$ cat src/rtl/mac_execute_sequencer.sv
// MAC execute sequencer: consumes the MIR and runs a FETCH/MULT loop, writing acc to rd.
// Optional writeback clamping is built when MAC_SATURATE_EN is defined.
module mac_execute_sequencer #(
   parameter int XLEN = 32
) (
   input  logic              clock,
   input  logic              reset,
   input  logic [25:0]       mac_IR_reg,
   output logic [25:0]       MIR_updated,
   output logic [4:0]        rf_rd_addr1,
   output logic [4:0]        rf_rd_addr2,
   input  logic [XLEN-1:0]   rf_rd_data1,
   input  logic [XLEN-1:0]   rf_rd_data2,
   output logic              rf_wr_en,
   output logic [4:0]        rf_wr_addr,
   output logic [XLEN-1:0]   rf_wr_data,
   output logic              mac_busy,
   output logic              mac_done
);

   // state | meaning
   // IDLE  | waiting for MIR valid; optional acc clear on launch
   // FETCH | read rs1/rs2 from the register file into op_a/op_b
   // MULT  | acc += op_a*op_b; MIR advances count/rs1/rs2
   // WRITE | write acc (or clamp) to rd, pulse done, retire MIR
   typedef enum logic [1:0] {S_IDLE, S_FETCH, S_MULT, S_WRITE} state_t;

   state_t                r_state;
   state_t                w_next;
   logic [2*XLEN-1:0]     r_acc;
   logic [XLEN-1:0]       r_op_a;
   logic [XLEN-1:0]       r_op_b;

   logic                  w_valid;
   logic [4:0]            w_rd;
   logic [4:0]            w_rs1;
   logic [4:0]            w_rs2;
   logic [7:0]            w_count;
   logic                  w_sgn;
   logic                  w_clr;
   logic [2*XLEN-1:0]     w_ext_a;
   logic [2*XLEN-1:0]     w_ext_b;
   logic [2*XLEN-1:0]     w_prod;
   logic [XLEN-1:0]       w_wb_data;

   assign w_valid = mac_IR_reg[25];
   assign w_rd    = mac_IR_reg[24:20];
   assign w_rs1   = mac_IR_reg[19:15];
   assign w_rs2   = mac_IR_reg[14:10];
   assign w_count = mac_IR_reg[9:2];
   assign w_sgn   = mac_IR_reg[1];
   assign w_clr   = mac_IR_reg[0];

   assign w_ext_a = w_sgn ? {{XLEN{r_op_a[XLEN-1]}}, r_op_a} : {{XLEN{1'b0}}, r_op_a};
   assign w_ext_b = w_sgn ? {{XLEN{r_op_b[XLEN-1]}}, r_op_b} : {{XLEN{1'b0}}, r_op_b};
   assign w_prod  = w_ext_a * w_ext_b;

`ifdef MAC_SATURATE_EN
   logic w_fits_signed;
   logic w_fits_unsigned;

   // Signed fit: every bit above the XLEN sign bit must match it.
   assign w_fits_signed   = (&r_acc[2*XLEN-1:XLEN-1]) | ~(|r_acc[2*XLEN-1:XLEN-1]);
   assign w_fits_unsigned = ~(|r_acc[2*XLEN-1:XLEN]);

   always_comb begin
      w_wb_data = r_acc[XLEN-1:0];
      if (w_sgn) begin
         if (!w_fits_signed)
            w_wb_data = r_acc[2*XLEN-1] ? {1'b1, {(XLEN-1){1'b0}}} : {1'b0, {(XLEN-1){1'b1}}};
      end else if (!w_fits_unsigned) begin
         w_wb_data = '1;
      end
   end
`else
   assign w_wb_data = r_acc[XLEN-1:0];
`endif

   always_ff @(posedge clock) begin
      if (!reset) r_state <= S_IDLE;
      else        r_state <= w_next;
   end

   always_ff @(posedge clock) begin
      if (!reset) begin
         r_acc  <= '0;
         r_op_a <= '0;
         r_op_b <= '0;
      end else begin
         if (r_state == S_IDLE && w_valid && w_clr) r_acc <= '0;
         if (r_state == S_FETCH) begin
            r_op_a <= rf_rd_data1;
            r_op_b <= rf_rd_data2;
         end
         if (r_state == S_MULT) r_acc <= r_acc + w_prod;
      end
   end

   always_comb begin
      w_next      = r_state;
      MIR_updated = mac_IR_reg;
      rf_rd_addr1 = '0;
      rf_rd_addr2 = '0;
      rf_wr_en    = 1'b0;
      rf_wr_addr  = '0;
      rf_wr_data  = '0;
      mac_busy    = 1'b1;
      mac_done    = 1'b0;
      case (r_state)
         S_IDLE: begin
            mac_busy = 1'b0;
            if (w_valid) w_next = S_FETCH;
         end
         S_FETCH: begin
            rf_rd_addr1 = w_rs1;
            rf_rd_addr2 = w_rs2;
            w_next      = S_MULT;
         end
         S_MULT: begin
            // count==0 falls through to WRITE just like count==1
            MIR_updated = {w_valid, w_rd, w_rs1 + 5'd1, w_rs2 + 5'd1,
                           w_count - 8'd1, w_sgn, w_clr};
            w_next      = (w_count <= 8'd1) ? S_WRITE : S_FETCH;
         end
         S_WRITE: begin
            MIR_updated = {1'b0, mac_IR_reg[24:0]};
            rf_wr_en    = (w_rd != 5'd0);
            rf_wr_addr  = w_rd;
            rf_wr_data  = w_wb_data;
            mac_done    = 1'b1;
            w_next      = S_IDLE;
         end
         default: w_next = S_IDLE;
      endcase
   end

endmodule

$ cat config.mk
export PLATFORM = ihp-sg13g2
export DESIGN_NAME = mac_execute_sequencer
export DESIGN_NICKNAME = d
export VERILOG_FILES = /design/src/rtl/mac_execute_sequencer.sv
export SDC_FILE = /design/constraint.sdc
export NUM_CORES = 2
export LEC_CHECK = 0
export ABC_CLOCK_PERIOD_IN_PS = 7430
export BUFFER_PORTS_ARGS = -buffer_cell sg13g2_buf_2
export CORE_ASPECT_RATIO = 1.5
export CORE_UTILIZATION = 55
export CTS_CLUSTER_DIAMETER = 50
export DETAILED_ROUTE_END_ITERATION = 10
export PLACE_DENSITY = 0.72
export SYNTH_ARGS = -nofsm -noshare
export SYNTH_HDL_FRONTEND = slang
export SYNTH_SLANG_ARGS = --single-unit
$ cat constraint.sdc
create_clock -name clock -period 7.43 [get_ports clock]
set_input_delay 1.486 -clock clock [delete_from_list [all_inputs] [get_ports clock]]
set_output_delay 1.486 -clock clock [all_outputs]
set_load 0.02 [all_outputs]
; ---- Yosys cells after proc, flatten, opt, wreduce, memory -nomap -nowiden
; Index checks and enable logic that the tools add are counted.
[classes]
n_div = 0
shifts = 0
n_bitwise = 0
addsub = 4
n_lt_le_gt_ge = 1
n_reduce_logical = 5
multipliers = 1
mux = 15
n_eq_ne = 4
[op_table]
columns = operator, n
row1 = 64-bit 2-to-1 mux, 4
row2 = 64-bit adder, 1
row3 = 64-bit by 64-bit multiplier with 64-bit output, 1
row4 = 26-bit case mux with 2 select lines, 1
row5 = 32-bit 2-to-1 mux, 1
row6 = 5-bit 2-to-1 mux, 3
row7 = 5-bit by 1-bit adder with 5-bit output (second input constant), 2
row8 = 8-bit by 1-bit less-or-equal comparator with 1-bit output (second input constant), 1
row9 = 2-bit case mux with 4 select lines, 1
row10 = 8-bit by 1-bit subtractor with 8-bit output (second input constant), 1
row11 = 5-bit nonzero test, 1
row12 = 2-bit == test (second input constant), 2
row13 = 2-bit 2-to-1 mux, 2
row14 = 1-bit 2-to-1 mux, 3
row15 = 2-bit by 1-bit == test with 1-bit output (second input constant), 1
row16 = 1-bit logical AND, 2
row17 = 2-bit zero test, 1
row18 = 2-bit != test (second input constant), 1
row19 = 2-bit nonzero test, 1
[totals]
ram_bits = 0
romBits = 0
output_inout_bits = 76
memories = 0
latchBits = 0
wordCells = 34
register_bits = 130

; ---- Logic depth before layout (Yosys ltp)
[logic_depth]
ltp_word = 5
ltp_mapped = 37
depth_no_buf = 26

; ---- Worst setup path before layout
; No wires, ideal clock.
[synth_path]
path_type = register -> register
startpoint = reg r_op_b[5]
endpoint = reg r_acc[31]
t_required_ns = 7.302
stages_incl_launch_ff = 35
setup_slack_ns = 3.399
arrival_ns = 3.903
setup_time_ns = 0.128
path_cell_list = dfrbpq_1 > buf_8 > buf_8 > nand4_1 > o21ai_1 > xor2_1 > xnor2_1 > buf_2 > xnor2_1 > buf_1 > nor4_1 > xnor2_1 > nand3_1 > buf_1 > a22oi_1 > xnor2_1 > xnor2_1 > nand2_2 > o21ai_1 > a22oi_1 > buf_4 > or3_1 > buf_4 > a221oi_1 > a21oi_2 > buf_4 > a21oi_2 > o21ai_1 > a22oi_1 > and3_1 > o21ai_1 > o21ai_1 > a21oi_1 > xnor2_1 > o21ai_1
[synth_between]
elab_chain_len = 4
[synth_lines]
columns = element, line
row1 = "start, declared", 32  ; logic [XLEN-1:0] r_op_b;
row2 = "start signal, assigned", 93  ; r_op_b <= rf_rd_data2;
row3 = 64-bit 2-to-1 mux, 55  ; assign w_ext_b = w_sgn ? {{XLEN{r_op_b[XLEN-1]}}, r_op_b} : {{XLEN{1'b0}}, r_op_b};
row4 = 64-bit by 64-bit multiplier with 64-bit output, 56  ; assign w_prod = w_ext_a * w_ext_b;
row5 = 64-bit adder, 95  ; if (r_state == S_MULT) r_acc <= r_acc + w_prod;
row6 = 64-bit 2-to-1 mux, 95
row7 = "end signal, assigned", 95
row8 = "end, declared", 30  ; logic [2*XLEN-1:0] r_acc;
; No other way between the ends.
; A chain may end at the register's enable or synchronous reset.

; ---- Worst setup path after layout
[layout_path]
startpoint = reg r_op_b[1]
endpoint = reg r_acc[31]
; The elaborated chain is that of the path after synthesis.

==> impl_metrics.toml <==
[run_status]
status = "finished, violations left"
violations = "fanout limit"

[worst_hold_path]
whs_endpoint = "r_op_b[25]"
hold_depth = 2
hold_path.startpoint = "r_op_b[25]"
hold_class = "reg -> reg"

[routing]
antenna_left = 0
metal2_length_um = 63800
drc = 0
wl_per_cell_um = 24.34
dr.pass1.iters = 7
viasPerCell = 6.334
wl_metal3_um = 40290
drtIter0Drc = 2324
dr_wl_metal4_um = 13290
via_count = 30550
routed_wl_um = 117400

[clock_tree]
cts_resized = 0
cts_tree = "done"
post-cts-setup-buffer-count = 0
insertion_delay_ps = 240
cts_max_level = 4
clockRootBuffer = "buf_16"
cts.path.max_buffers = 2
clk_pin_slew_ps = 30
hold_buffers = 0
cts_sinks = 98
cts_buffers = 17

[grt]
grt_pass1_wl_um = 180200
use_metal2 = 0.3580
grt_usage = 0.1275
antenna_found_initial = 0
grt.metal3_usage = 0.1576
top_usage_layer = "Metal2"
gr-total-overflow = 0
grtUsagemetal4 = 0.01375
grt_start_max_net_pins = 17
grt_pass1_vias = 26820

[timing]
hold_viol_final = 0
fin_crit_ps = 5739
drv_fanout = 1
worst_slack_ps = 1691
relSlewSlack = 0.7992
hold_ws_ps = 306.3
rsz0062_at_grt = "no"
finalCritPeriodShare = 0.7724
finalSetupViolations = 0
clock_skew_ps = 16.79
setup_tns_ps = 0
worst_pin_slew_ps = 503.5
fmax_ghz = 0.1743
slew_violations = 0

[setup_path]
r2r_end = "r_acc[31]"
critPathArrivalTime_ps = 5840
cp.required_ps = 7530
cpMostUsedCell = "xnor2_1"
critPathBufInv = 9
r2r_slack_ps = 1690
cp_max_fo = 8
rr_startpoint = "r_op_b[1]"
worstSetupPathDepth = 35
reg2regPathDepth = 35
slowest_delay_ps = 220
start_kind = "flip-flop"
end_kind = "flip-flop"
cp_slowest_cell = "xnor2_1"
critical_path_class = "reg -> reg"
crit_family = "XOR/XNOR gates"

[pwr]
leakagePower_uw = 2.758
net-switching-power_uw = 567.3
seqPwrFrac = 0.411
peakVddDrop_uv = 4337
p_int_uw = 1289
p_per_area_nw_per_um2 = 35.49
power_frac_comb = 0.300
power_switching_share = 0.3051
pwr-share-clk = 0.288

[logic_synthesis]
yosysUniqueCellTypes = 35
syn_avg_cell_area_um2 = 11.12
netlist_instances = 4715
synth_area_um2 = 52440
synth_seq_cells = 98
synthFlopType = "dfrbpq_1"
yosysWarnings = 1
ys_seq_area_frac = 0.09156

[placed_design]
port_buffers = 165
place_congestion = 0.5131
dpl_worst_slack_ps = 1851
dp_hpwl_um = 99020
dpl_cell_area_um2 = 51550

[flow_run]
drv_cap = 0

[layout]
layout-drive-gt1-share = 0.04001
design_area_um2 = 52390
nFillCells = 5818
final_nets = 4904
diodes = 0
area_delta_synth_final_pct = -0.08310

[floorplanning]
dieArea_um2 = 118600
dieWidth_um = 287.1
initial_core_util = 0.5571
core_um2 = 94120
tapCellCount = 0
rows = 99
io_pins = 168
dieHeight_um = 413.2
cells in the mapped netlist (90+ instances only):
cell | count | area (um^2)
o21ai_1 | 391 | 3547
or2_1 | 120 | 1089
a21oi_1 | 306 | 2776
nand4_1 | 112 | 1219
buf_1 | 281 | 2039
nand2b_1 | 133 | 1207
xor2_1 | 232 | 3368
dfrbpq_1 | 98 | 4801
nand2_1 | 846 | 6140
a21o_1 | 94 | 1194
a22oi_1 | 130 | 1410
xnor2_1 | 776 | 11260
and2_1 | 181 | 1642
nand3_1 | 94 | 852.8
inv_1 | 90 | 489.9
nor2_1 | 297 | 2156
power by group through the flow:
stage                     logic [uW]  clock network, uW  registers [uW]
final                            558                536             765
after global routing             616                574             767
after CTS                        555                553             764
after detailed placement         553                  0             772
after global placement           545                  0             771
after floorplan                  482                  0             750
metal layers:
metal	part of all wire	up-vias
Metal5	0.00026	-
Metal4	0.11	10
Metal3	0.34	1340
Metal2	0.54	13600
Metal1	-	15610
cells in the final DEF (no fill, tap or decap), drive strengths merged:
cell,Yosys,routed
nand4,112,112
and2,181,181
dfrbpq,98,98
and3,39,39
mux2,27,27
nand3b,21,21
tiehi,1,98
buf,492,490
xor2,232,232
and4,20,20
nand2b,133,133
a22oi,130,130
a21oi,308,308
nor2,297,297
or4,5,5
or3,27,27
nor4,25,25
inv,90,104
a221oi,38,38
nand2,849,849
nor2b,56,56
nor3,59,59
nand3,94,94
o21ai,391,391
or2,120,120
xnor2,776,776
a21o,94,94
worst register-to-register path, delay by kind of cell, from the launching register on:
family	cells	stage delay (ps)
flip-flops	1	210
XOR/XNOR	13	2060
buffers and inverters	9	1680
AND/OR/NAND/NOR	6	740
AO/OA/AOI/OAI	7	900
area by class of cell:
cell class / count / area (um^2) / area share
Clock buffer: 17 / 771.1 / 0.01472
Inverter: 90 / 489.9 / 0.009350
Multi-Input combinational cell: 4034 / 41810 / 0.7980
Sequential cell: 98 / 4801 / 0.09163
Tie cell: 98 / 711.2 / 0.01357
Clock inverter: 14 / 76.20 / 0.001454
Timing Repair Buffer: 473 / 3732 / 0.07123
registers in the layout, indices dropped and copies added, names as in the netlist:
signal	cells
r_state	2
r_op_a	32
r_acc	32
r_op_b	32
worst max path at each step:
stage | endpoint | slack, ps | from
after floorplan | r_acc[31] | 3400 | r_op_b[5]
after detailed placement | r_acc[31] | 1850 | r_op_b[1]
after global placement | r_acc[31] | 1990 | r_op_b[1]
after CTS | r_acc[31] | 1680 | r_op_b[1]
after global routing | r_acc[31] | 1160 | r_op_b[1]
final | r_acc[31] | 1690 | r_op_b[1]
stage by stage:
| stage | cells | total power, uW | utilization |
|---|---|---|---|
| floorplan | 4812 | 1232 | - |
| global placement | 4793 | 1317 | 0.5477 |
| detailed placement | 4793 | 1325 | 0.5477 |
| CTS | 4824 | 1873 | 0.5567 |
| global route | 4824 | 1957 | 0.5567 |
| finish | 4824 | 1859 | 0.5567 |
logic make-up (layout without fill, tap and decap cells):
| group | count (synthesis) | in the layout | share of synthesized area |
|---|---|---|---|
| compound gates | 961 | 961 | 0.1813 |
| mux | 27 | 27 | 0.009343 |
| flops | 98 | 98 | 0.09156 |
| simple gates | 2038 | 2038 | 0.3276 |
| other cells | 1 | 98 | 0.0001384 |
| xor+xnor | 1008 | 1008 | 0.2790 |
| buf+inv | 582 | 594 | 0.1109 |
Note: power is estimated with default switching activity, not from simulation.
